## src/rtl/port_ingress_queue.sv

```systemverilog
`default_nettype none
// ============================================================================
// Module   : port_ingress_queue
// Purpose  : Host-side filter + FIFO + gap-paced issue into one switch port.
// Revision : 1.0
// ============================================================================
module port_ingress_queue #(
  parameter int PORT_ID = 0,
  parameter int DEPTH   = 4,
  parameter int MIN_GAP = 1
) (
  input  logic                       clk,
  input  logic                       rst,
  input  logic                       host_valid,
  output logic                       host_ready,
  input  logic [3:0]                 host_source,
  input  logic [3:0]                 host_target,
  input  logic [7:0]                 host_data,
  input  logic                       sw_ready,
  output logic                       sw_valid,
  output logic [3:0]                 sw_source,
  output logic [3:0]                 sw_target,
  output logic [7:0]                 sw_data,
  output logic [$clog2(DEPTH+1)-1:0] fill,
  output logic                       drop_pulse,
  output logic [7:0]                 drop_cnt
);

  localparam int              c_AW   = $clog2(DEPTH);
  localparam int              c_FW   = $clog2(DEPTH + 1);
  localparam logic [3:0]      c_SRC  = 4'(1 << PORT_ID);
  localparam logic [c_FW-1:0] c_FULL = c_FW'(DEPTH);
  localparam logic [2:0]      c_GAP  = 3'(MIN_GAP);

  typedef enum logic [0:0] {S_IDLE = 1'b0, S_GAP = 1'b1} state_t;

  logic [15:0]     r_mem [DEPTH];
  logic [c_AW-1:0] r_wr_ptr;
  logic [c_AW-1:0] r_rd_ptr;
  logic [c_FW-1:0] r_fill;
  state_t          r_state;
  logic [2:0]      r_gap_cnt;
  logic            r_sw_valid;
  logic [15:0]     r_sw_pkt;
  logic            r_drop_pulse;
  logic [7:0]      r_drop_cnt;

  logic w_handshake;
  logic w_legal;
  logic w_push;
  logic w_drop;
  logic w_pop;

  // No pop-to-push bypass: a full queue refuses even while it is draining.
  assign host_ready  = !rst && (r_fill != c_FULL);
  assign w_handshake = host_valid && host_ready;
  assign w_legal     = (host_source == c_SRC) && (host_target != 4'b0000) &&
                       !host_target[PORT_ID];
  assign w_push      = w_handshake && w_legal;
  assign w_drop      = w_handshake && !w_legal;
  assign w_pop       = (r_state == S_IDLE) && (r_fill != '0) && sw_ready;

  always_ff @(posedge clk) begin
    if (w_push) begin
      r_mem[r_wr_ptr] <= {host_source, host_target, host_data};
    end
  end

  always_ff @(posedge clk) begin
    if (rst) begin
      r_wr_ptr     <= '0;
      r_rd_ptr     <= '0;
      r_fill       <= '0;
      r_state      <= S_IDLE;
      r_gap_cnt    <= '0;
      r_sw_valid   <= 1'b0;
      r_sw_pkt     <= '0;
      r_drop_pulse <= 1'b0;
      r_drop_cnt   <= '0;
    end else begin
      r_sw_valid   <= w_pop;
      r_sw_pkt     <= w_pop ? r_mem[r_rd_ptr] : 16'h0000;
      r_drop_pulse <= w_drop;
      if (w_drop && (r_drop_cnt != 8'hFF)) begin
        r_drop_cnt <= r_drop_cnt + 8'd1;
      end
      if (w_push) begin
        r_wr_ptr <= r_wr_ptr + c_AW'(1);
      end
      if (w_pop) begin
        r_rd_ptr <= r_rd_ptr + c_AW'(1);
      end
      case ({w_push, w_pop})
        2'b10:   r_fill <= r_fill + c_FW'(1);
        2'b01:   r_fill <= r_fill - c_FW'(1);
        default: r_fill <= r_fill;
      endcase
      case (r_state)
        S_IDLE: begin
          if (w_pop && (c_GAP != 3'd0)) begin
            r_state   <= S_GAP;
            r_gap_cnt <= c_GAP;
          end
        end
        S_GAP: begin
          r_gap_cnt <= r_gap_cnt - 3'd1;
          if (r_gap_cnt <= 3'd1) begin
            r_state <= S_IDLE;
          end
        end
        default: r_state <= S_IDLE;
      endcase
    end
  end

  assign sw_valid   = r_sw_valid;
  assign sw_source  = r_sw_pkt[15:12];
  assign sw_target  = r_sw_pkt[11:8];
  assign sw_data    = r_sw_pkt[7:0];
  assign fill       = r_fill;
  assign drop_pulse = r_drop_pulse;
  assign drop_cnt   = r_drop_cnt;

endmodule
`default_nettype wire

```

## config.mk

```make
export PLATFORM = asap7
export DESIGN_NAME = port_ingress_queue
export DESIGN_NICKNAME = d
export VERILOG_FILES = /design/src/rtl/port_ingress_queue.sv
export SDC_FILE = /design/constraint.sdc
export NUM_CORES = 1
export LEC_CHECK = 0
export ABC_AREA = 1
export BUFFER_PORTS_ARGS = -buffer_cell BUFx2_ASAP7_75t_R
export CORE_ASPECT_RATIO = 1.4
export CORE_UTILIZATION = 60
export CORNER = TC
export DETAILED_ROUTE_END_ITERATION = 16
export GPL_ROUTABILITY_DRIVEN = 0
export HOLD_SLACK_MARGIN = 15.0
export PLACE_DENSITY = 0.95
export SLEW_MARGIN = 20
export SYNTH_ARGS = -nofsm -noshare
export SYNTH_HDL_FRONTEND = slang
export SYNTH_SLANG_ARGS = --single-unit
```

## constraint.sdc

```tcl
# times in ps, capacitances in fF
create_clock -name clk -period 720 [get_ports clk]
set_input_delay 216 -clock clk [delete_from_list [all_inputs] [get_ports clk]]
set_output_delay 216 -clock clk [all_outputs]
set_load 1 [all_outputs]
```

Word-level counts from Yosys, hierarchy flattened
Memory sizes are Yosys's and may differ from the RTL's. A register that Yosys moved wholly into a read port is not among the register bits.
Index checks and enable logic that the tools add are counted.
Widths: inputs -> output; s select.
{"block": "classes", "addsub": 6, "n_mux": 8, "n_lt_le_gt_ge": 1, "n_reduce_logical": 16, "bitwise_logic": 2, "n_eq_ne": 6, "shift": 0, "n_mul": 0, "div_mod_pow": 0}
{"operator": "$pmux 3 s2", "n": 2}
{"operator": "$logic_and 1x1->1", "n": 9}
{"operator": "$add 8x1->8 const B", "n": 1}
{"operator": "$ne 8x8->1 const B", "n": 1}
{"operator": "$sub 3x1->3 const B", "n": 2}
{"operator": "$add 2x1->2 const B", "n": 2}
{"operator": "$eq 4x1->1 const B", "n": 1}
{"operator": "$mux 1", "n": 4}
{"operator": "$reduce_bool 4->1", "n": 1}
{"operator": "$add 3x1->3 const B", "n": 1}
{"operator": "$le 3x1->1 const B", "n": 1}
{"operator": "$logic_not 1->1", "n": 3}
{"operator": "$mux 3", "n": 1}
{"operator": "$ne 3x3->1 const B", "n": 1}
{"operator": "$reduce_bool 3->1", "n": 1}
{"operator": "$eq 2x1->1 const B", "n": 1}
{"operator": "$eq 2x2->1 const B", "n": 1}
{"operator": "$ne 2x2->1 const B", "n": 1}
{"operator": "$not 1->1", "n": 2}
{"operator": "$pmux 1 s2", "n": 1}
{"operator": "$reduce_bool 2->1", "n": 1}
{"operator": "$reduce_or 2->1", "n": 1}
{"block": "word_totals", "memories": 1, "ramBits": 64, "rom_bits": 0, "word_cells": 48, "latch_bits": 0, "inputBits": 20, "reg_bits": 21}
{"memory": "r_mem", "depth": 4, "word_bits": 16, "rd": 1, "rd_ports_with_merged_regs": 1, "wr": 1, "line": "37", "rtl": "logic [15:0] r_mem [DEPTH];"}

Depth between registers and ports, before layout
Gate-level depths: netlist of run 1.
{"block": "logic_depth", "depth_word": 6, "depth_mapped": 9, "ltp_nobuf": 9}

Worst setup path after synthesis of run 1
No wires, ideal clock.
{"block": "synth_timing", "kind": "input-to-output", "start": "input port rst", "end": "output port host_ready", "path_slack_ps": 243.9, "path_stages": 2, "required_time_ps": 504.0, "arrival_ps": 260.1, "path_cell_list": "BUFx2 > AOI21x1"}
{"block": "synth_between", "elab_chain_cells": 2}
{"item": "start: declaration", "line": "13", "rtl": "input logic rst,"}
{"item": "$logic_not 1->1", "line": "55", "rtl": "assign host_ready = !rst && (r_fill != c_FULL);"}
{"item": "$logic_and 1x1->1", "line": "55"}
{"item": "end: declaration", "line": "15", "rtl": "output logic host_ready,"}
Every way passes these cells.

Final worst setup path of run 1
Ends and elaborated chain as after synthesis.

==> results.json, run 1 <==
{
  "crit_type": "in -> out",
  "place_ws_ps": 185.9,
  "cp-end-kind": "output port",
  "peakVddDrop_v": 0.002092,
  "layout-drive-gt1-share_pct": 23.06,
  "slew_violations": 0,
  "crit_chain": "BUFx2 -> AOI21x1 -> BUFx2",
  "ant_nets": 0,
  "setup_viol": 0,
  "worst_slack_ps": 186.4,
  "hold_slack_ps": 50.08,
  "grt_pass1_wl_um": 1632,
  "hold_buffers": 0,
  "avgRoutedWirePerCell_um": 1.589,
  "cpMostUsedCell": "BUFx2",
  "clk_path_buf_depth": 2,
  "fin_tns_setup_ps": 0,
  "yosysSeqAreaShare_pct": 47.54,
  "crit_required_ps": 504,
  "clock.fmax_ghz": 1.874,
  "crit_fanout": 13,
  "ctsResizeCount": 0,
  "ys_warn_count": 1,
  "drt-initial-drc-count": 102,
  "synth_comb_area_leader": "compound AO/OA/AOI/OAI gates",
  "final_cell_mix": "DFFHQNx1, NOR2x1, AO21x1",
  "via_per_inst": 6.398,
  "htree_levels": 3,
  "worstHoldPathType": "reg -> reg",
  "vias": 3781,
  "cpMaxStageDelayCell": "BUFx2",
  "core_area_sq_um": 101.4,
  "drtPass1Iterations": 3,
  "yosysUniqueCellTypes": 27,
  "netlist_instances": 457,
  "wirelength_um": 939,
  "syn_area_sq_um": 61.95,
  "grt_start_max_net_pins": 34,
  "slew-limit-headroom_pct": 52.77,
  "antenna_cells": 0,
  "die_y_um": 14.02,
  "fin_crit_sh_pct": 74.11,
  "fin_nets": 518,
  "syn_nets": 477,
  "finalCriticalPeriod_ps": 533.6,
  "worst_pin_slew_ps": 151.1,
  "finalPower_uw": 458.4,
  "final_common_cell": "DFFHQNx1",
  "num_io_pins": 50,
  "cts_sinks": 101,
  "synth-simple-area-share_pct": 18.26,
  "placementRows": 44,
  "hpwl_um": 661.1,
  "maxCapViolCount": 0,
  "drc": 0,
  "port-buffer-count": 49,
  "insertion_delay_ps": 65,
  "timing_hold_violations_final": 0,
  "numCtsBuffers": 9,
  "die_area_sq_um": 148.5,
  "power.density_nw_per_um2": 6757,
  "post-cts-setup-buffers": 0,
  "syn_avg_cell_area_sq_um": 0.1356,
  "start_kind": "input pin",
  "synth_xor_area_share_pct": 1.553,
  "die_width_um": 10.59,
  "p_leak_nw": 58.82,
  "area_delta_synth_final_pct": 9.509,
  "initial_core_util_pct": 61.12,
  "synthAdderAreaFrac_pct": 0,
  "status": "complete, no violations",
  "path_clk_slew_ps": 27,
  "grt_pass1_vias": 3813,
  "rsz0062_at_grt": "false",
  "max_stage_delay_ps": 40,
  "ys_ff_latch": 101,
  "clock_skew_ps": 4.278,
  "root_buffer": "BUFx4",
  "track_usage_pct": 8.329,
  "crit_arrival_ps": 318,
  "synth_compound_area_share_pct": 25.58,
  "cts_tree": "done",
  "grt_overflow_total": 0
}
==> critical path, delay by kind of cell <==
family                 cells  cell delay (ps)
AO/OA/AOI/OAI              1               33
buffers and inverters      2               67
==> routing by layer <==
layer / routed length, um / global-route usage [%] / vias to the layer above / share of wire (%)
M7: 0 / 0 / - / 0
M6: 0 / 0 / 0 / 0
M5: 26 / 2.794 / 0 / 2.8
M4: 87 / 2.832 / 31 / 9.3
M3: 486 / 17.63 / 170 / 52
M2: 339 / 17.12 / 2023 / 36
M1: - / - / 1557 / -
==> through the flow <==
stage / cells / instance area (sq um) / util [%]
2_1_floorplan: 457 / 61.95 / -
3_3_place_gp: 575 / 66.24 / 65.35
3_5_place_dp: 575 / 66.24 / 65.35
4_1_cts: 591 / 67.84 / 66.93
5_1_grt: 591 / 67.84 / 66.93
6_report: 591 / 67.84 / 66.93
==> cell type report <==
class,instances,area [sq um]
Inverter,48,2.172
Fill cell,483,33.52
Sequential cell,101,29.45
Multi-Input combinational cell,285,28.12
Clock buffer,16,1.604
Tap cell,88,2.566
Timing Repair Buffer,53,3.922
==> cells by family (layout without fill, tap and decap cells) <==
group / count (synthesis) / in the layout
flip-flops: 101 / 101
AO/OA/AOI/OAI: 157 / 157
buffers and inverters: 71 / 117
XOR/XNOR: 6 / 6
AND/OR/NAND/NOR: 122 / 122
==> registers in the layout, indices dropped and copies added, names as in the netlist <==
register    flops
drop_pulse      1
r_sw_pkt       16
drop_cnt        8
r_gap_cnt       3
r_wr_ptr        2
r_mem          64
r_rd_ptr        2
fill            3
sw_valid        1
r_state         1
==> worst paths after layout <==
| check | start | end | slack, ps | depth (start not counted) |
|---|---|---|---|---|
| worst max-delay path | rst | host_ready | 186 | 3 |
| worst max register to register | fill[0]$_SDFFE_PP0P_ | r_mem[0][10]$_DFFE_PP_ | 383 | 8 |
| worst min-delay path | r_mem[0][12]$_DFFE_PP_ | r_mem[0][12]$_DFFE_PP_ | 50 | 1 |
| worst min register to register | r_mem[0][12]$_DFFE_PP_ | r_mem[0][12]$_DFFE_PP_ | 50 | 1 |
==> where the power goes <==
| group | total (mW) | leakage [nW] | internal [mW] | switching, mW |
|---|---|---|---|---|
| Clock | 0.0875 | 1.82 | 0.0367 | 0.0508 |
| Combinational | 0.151 | 35.1 | 0.0717 | 0.0789 |
| Sequential | 0.220 | 21.9 | 0.203 | 0.0168 |
==> synth_stat cells (all sizes together) <==
master,count,area share (%)
AND2,5,0.80
AND3,6,0.85
AO21,79,11
AOI21,44,8.3
AOI211,1,0.28
BUF,23,3.6
DFFHQN,101,48
INV,48,3.5
NAND2,27,4.0
NAND3,2,0.52
NOR2,78,11
NOR3,1,0.26
OA21,20,3.3
OA211,1,0.19
OAI21,12,2.3
OR3,2,0.28
OR4,1,0.16
XOR2,6,1.6
Power figures use the tool's default switching activity.
==> run 2, diff against run 1 <==
--- a/config.mk
+++ b/config.mk
@@ -5,15 +5,15 @@
 export SDC_FILE = /design/constraint.sdc
 export NUM_CORES = 1
 export LEC_CHECK = 0
-export ABC_AREA = 1
+export ABC_AREA = 0
 export BUFFER_PORTS_ARGS = -buffer_cell BUFx2_ASAP7_75t_R
 export CORE_ASPECT_RATIO = 1.4
-export CORE_UTILIZATION = 60
+export CORE_UTILIZATION = 53
 export CORNER = TC
 export DETAILED_ROUTE_END_ITERATION = 16
 export GPL_ROUTABILITY_DRIVEN = 0
 export HOLD_SLACK_MARGIN = 15.0
-export PLACE_DENSITY = 0.95
+export PLACE_DENSITY = 0.89
 export SLEW_MARGIN = 20
 export SYNTH_ARGS = -nofsm -noshare
 export SYNTH_HDL_FRONTEND = slang
==> constraint.sdc (replaced) <==
# times in ps, capacitances in fF
create_clock -name clk -period 490 [get_ports clk]
set_input_delay 147 -clock clk [delete_from_list [all_inputs] [get_ports clk]]
set_output_delay 147 -clock clk [all_outputs]
set_load 1 [all_outputs]
==> results.json, run 2 <==
{
  "core_area_sq_um": 112.0,
  "async_flop_share_pct": 0,
  "synth-simple-area-share_pct": 21.39,
  "synth_xor_area_share_pct": 1.309,
  "ant_nets": 0,
  "maxCapViolCount": 0,
  "clk_path_buf_depth": 2,
  "synth_comb_area_leader": "simple AND/OR/NAND/NOR gates",
  "netlist_instances": 468,
  "p_leak_nw": 64.44,
  "yosysSeqAreaShare_pct": 48.06,
  "finalCriticalPeriod_ps": 404.1,
  "vias": 3791,
  "path_clk_slew_ps": 30,
  "clock_skew_ps": 4.619,
  "finalPower_uw": 514.2,
  "wirelength_um": 943,
  "yosysMostFrequentCell": "DFFHQNx1",
  "r2r_end": "r_mem[2][7]$_DFFE_PP_",
  "ctsResizeCount": 0,
  "drtPass1Iterations": 4,
  "grt_pass1_vias": 3710,
  "yosysTopAreaCellShare_pct": 48.06,
  "place_ws_ps": 84.56,
  "root_buffer": "BUFx4",
  "synth_area_leaders": "DFFHQNx1, OA211x2, NOR2x1",
  "fin_tns_setup_ps": 0,
  "port-buffer-count": 49,
  "slew-limit-headroom_pct": 42.03,
  "grt_pass1_wl_um": 1576,
  "synthAdderAreaFrac_pct": 0,
  "initial_core_util_pct": 54.71,
  "synth_compound_area_share_pct": 20.37,
  "setup_viol": 0,
  "crit_start": "rst",
  "fin_crit_sh_pct": 82.48,
  "ys_ff_latch": 101,
  "die_area_sq_um": 163.2,
  "cts_sinks": 101,
  "critPathCapture": "host_ready",
  "synth_area_leader_cell": "DFFHQNx1",
  "hold_buffers": 0,
  "avgRoutedWirePerCell_um": 1.559,
  "num_io_pins": 50,
  "regToRegSetupSlack_ps": 190,
  "crit_arrival_ps": 257,
  "yosysUniqueCellTypes": 28,
  "crit_required_ps": 343,
  "layout-drive-gt1-share_pct": 32.55,
  "final_cell_mix": "DFFHQNx1, INVx1, BUFx2",
  "peakVddDrop_v": 0.002119,
  "syn_avg_cell_area_sq_um": 0.1309,
  "drt-initial-drc-count": 91,
  "clock.fmax_ghz": 2.474,
  "crit_fanout": 17,
  "grt_overflow_total": 0,
  "cp-end-kind": "output port",
  "crit_type": "in -> out",
  "cts_tree": "done",
  "drc": 0,
  "hpwl_um": 642.8,
  "status": "complete, no violations",
  "synth-main-ff-cell": "DFFHQNx1",
  "power.density_nw_per_um2": 7534,
  "r2r_cells": 6,
  "die_width_um": 11.09,
  "timing_hold_violations_final": 0,
  "worstHoldPathType": "reg -> reg",
  "fin_util_pct": 60.93,
  "placed_cell_area_sq_um": 65.68,
  "largest-register": "r_mem",
  "insertion_delay_ps": 67,
  "synth_commonest_cells": "DFFHQNx1, INVx1, NOR2x1",
  "worst_slack_ps": 85.86,
  "syn_nets": 488,
  "antenna_cells": 0,
  "htree_levels": 3,
  "worst_pin_slew_ps": 185.5,
  "track_usage_pct": 7.352,
  "largest_reg_flops": 64,
  "via_per_inst": 6.266,
  "die_y_um": 14.72,
  "hold_slack_ps": 50.61,
  "final_common_cell": "DFFHQNx1",
  "min_from": "r_mem[3][12]$_DFFE_PP_",
  "area_delta_synth_final_pct": 11.37,
  "rsz0062_at_grt": "false",
  "fin_nets": 528,
  "grt_start_max_net_pins": 65,
  "numCtsBuffers": 9,
  "r2r_start": "fill[1]$_SDFFE_PP0P_",
  "ys_warn_count": 1,
  "syn_area_sq_um": 61.28,
  "post-cts-setup-buffers": 0,
  "placedCellCount": 589,
  "placementRows": 46,
  "final-instance-count-excl-fill": 605,
  "slew_violations": 0,
  "postLayoutCellArea_sq_um": 68.25,
  "start_kind": "input pin"
}
[run 2: cell types whose count changed in the layout (fill, tap and decap cells not counted), moves of 5 or more]
cell     previous run  this run
AND2x2              4        22
AND4x1              0         5
AO21x1             74        46
AOI21x1            44         5
INVx1              44        72
NAND2x1            25        39
NOR2x1             74        48
OA211x2             1        37
OAI21x1            12         3
OR2x2               0         5
OR3x1               2        12
XOR2x2              6         1
[run 2: kinds of logic after synthesis]
| family | Yosys count |
|---|---|
| compound gates | 119 |
| xor+xnor | 5 |
| buf+inv | 97 |
| flops | 101 |
| simple gates | 146 |
[run 2: layout make-up]
| class | instances | area, sq um |
|---|---|---|
| repair buffers | 53 | 3.922 |
| fillers | 519 | 43.75 |
| clock buffers | 12 | 1.997 |
| multi-input cells | 270 | 26.39 |
| well taps | 92 | 2.683 |
| inverters | 73 | 3.222 |
| clock inverters | 4 | 0.5686 |
| flip-flops and latches | 101 | 29.47 |
[run 2: metal layers]
layer | track usage, % | up-vias | routed length (um)
M1 | - | 1598 | -
M7 | 0 | - | 0
M3 | 15.96 | 183 | 492
M5 | 3.203 | 0 | 34
M4 | 2.395 | 32 | 75
M2 | 14.10 | 1978 | 340
M6 | 0 | 0 | 0
[run 2: power breakdown]
part | total (mW) | internal [mW] | leakage [nW] | switching [mW]
clock network | 0.172 | 0.0868 | 3.24 | 0.0848
logic | 0.0676 | 0.0364 | 39.1 | 0.0312
registers | 0.275 | 0.264 | 22.1 | 0.0106
total | 0.514 | 0.388 | 64.4 | 0.127
[run 2: worst min-delay path by stage]
stage,to,slack (ps),cells past startpoint
CTS,r_mem[3][12]$_DFFE_PP_,51,1
global route,r_mem[3][12]$_DFFE_PP_,52,1
detailed placement,r_mem[3][12]$_DFFE_PP_,51,1
global placement,r_mem[3][12]$_DFFE_PP_,51,1
finish,r_mem[3][12]$_DFFE_PP_,51,1
floorplan,r_mem[3][12]$_DFFE_PP_,49,1
[run 2: worst max-delay path: stages]
cell	delay, ps
BUFx2	32
INVx3	31
OA21x2	28
BUFx2	18
==> run 3, diff against run 2 <==
--- a/config.mk
+++ b/config.mk
@@ -8,12 +8,12 @@
 export ABC_AREA = 0
 export BUFFER_PORTS_ARGS = -buffer_cell BUFx2_ASAP7_75t_R
 export CORE_ASPECT_RATIO = 1.4
-export CORE_UTILIZATION = 53
+export CORE_UTILIZATION = 59
 export CORNER = TC
 export DETAILED_ROUTE_END_ITERATION = 16
 export GPL_ROUTABILITY_DRIVEN = 0
 export HOLD_SLACK_MARGIN = 15.0
-export PLACE_DENSITY = 0.89
+export PLACE_DENSITY = 0.94
 export SLEW_MARGIN = 20
 export SYNTH_ARGS = -nofsm -noshare
 export SYNTH_HDL_FRONTEND = slang
==> constraint.sdc (replaced) <==
# times in ps, capacitances in fF
create_clock -name clk -period 380 [get_ports clk]
set_input_delay 114 -clock clk [delete_from_list [all_inputs] [get_ports clk]]
set_output_delay 114 -clock clk [all_outputs]
set_load 1 [all_outputs]
==> results.json, run 3 (synthesis gave the netlist of run 2 again) <==
{
  "status": "complete, no violations",
  "hold_buffers": 0,
  "largest-register": "r_mem",
  "worst_pin_slew_ps": 139.4,
  "initial_core_util_pct": 60.08,
  "fill_cells": 481,
  "fin_tns_setup_ps": 0,
  "placedCellCount": 588,
  "post-cts-setup-buffers": 0,
  "holdPathEnd": "r_mem[3][12]$_DFFE_PP_",
  "crit_start": "rst",
  "regToRegSetupSlack_ps": 94,
  "insertion_delay_ps": 65,
  "antenna_cells": 0,
  "r2r_end": "r_mem[3][7]$_DFFE_PP_",
  "p_sw_share_pct": 24.42,
  "multiInputGateArea_sq_um": 26.39,
  "layout-drive-gt1-share_pct": 32.95,
  "root_buffer": "BUFx4",
  "crit_type": "in -> out",
  "wirelength_um": 952,
  "finalCriticalPeriod_ps": 339.5,
  "avgRoutedWirePerCell_um": 1.576,
  "fin_util_pct": 66.55,
  "clk_path_buf_depth": 2,
  "fin_crit_sh_pct": 89.35,
  "clock_skew_ps": 4.652,
  "p_leak_nw": 64.76,
  "fin_nets": 531,
  "clkPwrFrac_pct": 29.5,
  "htree_levels": 3,
  "grt_start_max_net_pins": 44,
  "via_per_inst": 6.343,
  "p_seq_share_pct": 56.4,
  "r2r_start": "fill[1]$_SDFFE_PP0P_",
  "ant_nets": 0,
  "crit_arrival_ps": 226,
  "hpwl_um": 677.8,
  "die_area_sq_um": 149.2,
  "ctsResizeCount": 0,
  "vias": 3831,
  "cts_sinks": 101,
  "die_width_um": 10.61,
  "drtPass1Iterations": 4,
  "final_common_cell": "DFFHQNx1",
  "track_usage_pct": 8.170,
  "crit_fanout": 17,
  "crit_required_ps": 266,
  "slew_violations": 0,
  "min_from": "r_mem[3][12]$_DFFE_PP_",
  "clock.fmax_ghz": 2.945,
  "setup_viol": 0,
  "path_clk_slew_ps": 28,
  "slew-limit-headroom_pct": 56.45,
  "cts_tree": "done",
  "worstHoldPathType": "reg -> reg",
  "final-instance-count-excl-fill": 604,
  "rsz0062_at_grt": "false",
  "drc": 0,
  "r2r_cells": 5,
  "placementRows": 44,
  "hold_depth": 1,
  "start_kind": "input pin",
  "port-buffer-count": 49,
  "area_delta_synth_final_pct": 10.78,
  "grt_overflow_total": 0,
  "num_io_pins": 50,
  "intPower_uw": 474.4,
  "die_y_um": 14.06,
  "largest_reg_flops": 64,
  "grt_pass1_vias": 3624,
  "register_area_sq_um": 29.47,
  "numCtsBuffers": 9,
  "final_cell_mix": "DFFHQNx1, INVx1, BUFx2",
  "cp-end-kind": "output port",
  "grt_pass1_wl_um": 1591,
  "maxCapViolCount": 0,
  "p_comb_share_pct": 14.1,
  "core_area_sq_um": 102.0,
  "drt-initial-drc-count": 96,
  "power.density_nw_per_um2": 9248,
  "timing_hold_violations_final": 0,
  "switchingPower_uw": 153.3,
  "peakVddDrop_v": 0.002381
}
[run 3: changes by cell type in the layout (fill, tap and decap cells not counted), sizes merged]
cell	delta
BUF	+5
CKINVDC	-1
INV	-1
[run 3: critical path, cell delays in order]
cell and delay (ps):
BUFx2 32, INVx3 32, OA21x2 28, BUFx2 18
[run 3: metrics by stage]
| step | cell area (sq um) | setup WS, ps | total power, mW | hold WS (ps) |
|---|---|---|---|---|
| floorplan | 61.28 | 49.98 | 0.4411 | 49.22 |
| detailed placement | 66.00 | 26.99 | 0.4562 | 50.81 |
| finish | 67.88 | 40.46 | 0.6278 | 50.63 |
| global placement | 66.00 | 28.80 | 0.4543 | 50.72 |
| global route | 67.88 | 35.91 | 0.6423 | 52.27 |
| CTS | 67.88 | 41.50 | 0.6285 | 50.88 |
[run 3: cell type report]
cell class / count / share of cell area, %
Clock buffer: 14 / 2.556
Timing Repair Buffer: 56 / 6.422
Tap cell: 88 / 3.780
Inverter: 73 / 4.747
Multi-Input combinational cell: 270 / 38.87
Sequential cell: 101 / 43.41
Clock inverter: 2 / 0.2148
[run 3: worst max-delay path by stage]
stage	depth (start not counted)	end	slack (ps)
final	4	host_ready	40
after detailed placement	6	r_mem[3][9]$_DFFE_PP_	27
after global placement	6	r_mem[3][7]$_DFFE_PP_	29
after CTS	4	host_ready	41
after floorplan	8	r_mem[0][10]$_DFFE_PP_	50
after global routing	4	host_ready	36
[run 3: per-layer routing]
layer	global-route usage (%)	up-vias	wire (um)
M1	-	1604	-
M2	15.89	2019	329
M3	18.08	175	516
M4	3.093	33	77
M5	2.403	0	29
M6	0	0	0
M7	0	-	0
[run 3: power groups by stage]
| stage | sequential, mW | combinational [mW] | clock [mW] |
|---|---|---|---|
| CTS | 0.354 | 0.0884 | 0.186 |
| floorplan | 0.367 | 0.0743 | 0 |
| global placement | 0.368 | 0.0866 | 0 |
| global route | 0.355 | 0.0926 | 0.194 |
| finish | 0.354 | 0.0884 | 0.185 |
| detailed placement | 0.368 | 0.0882 | 0 |
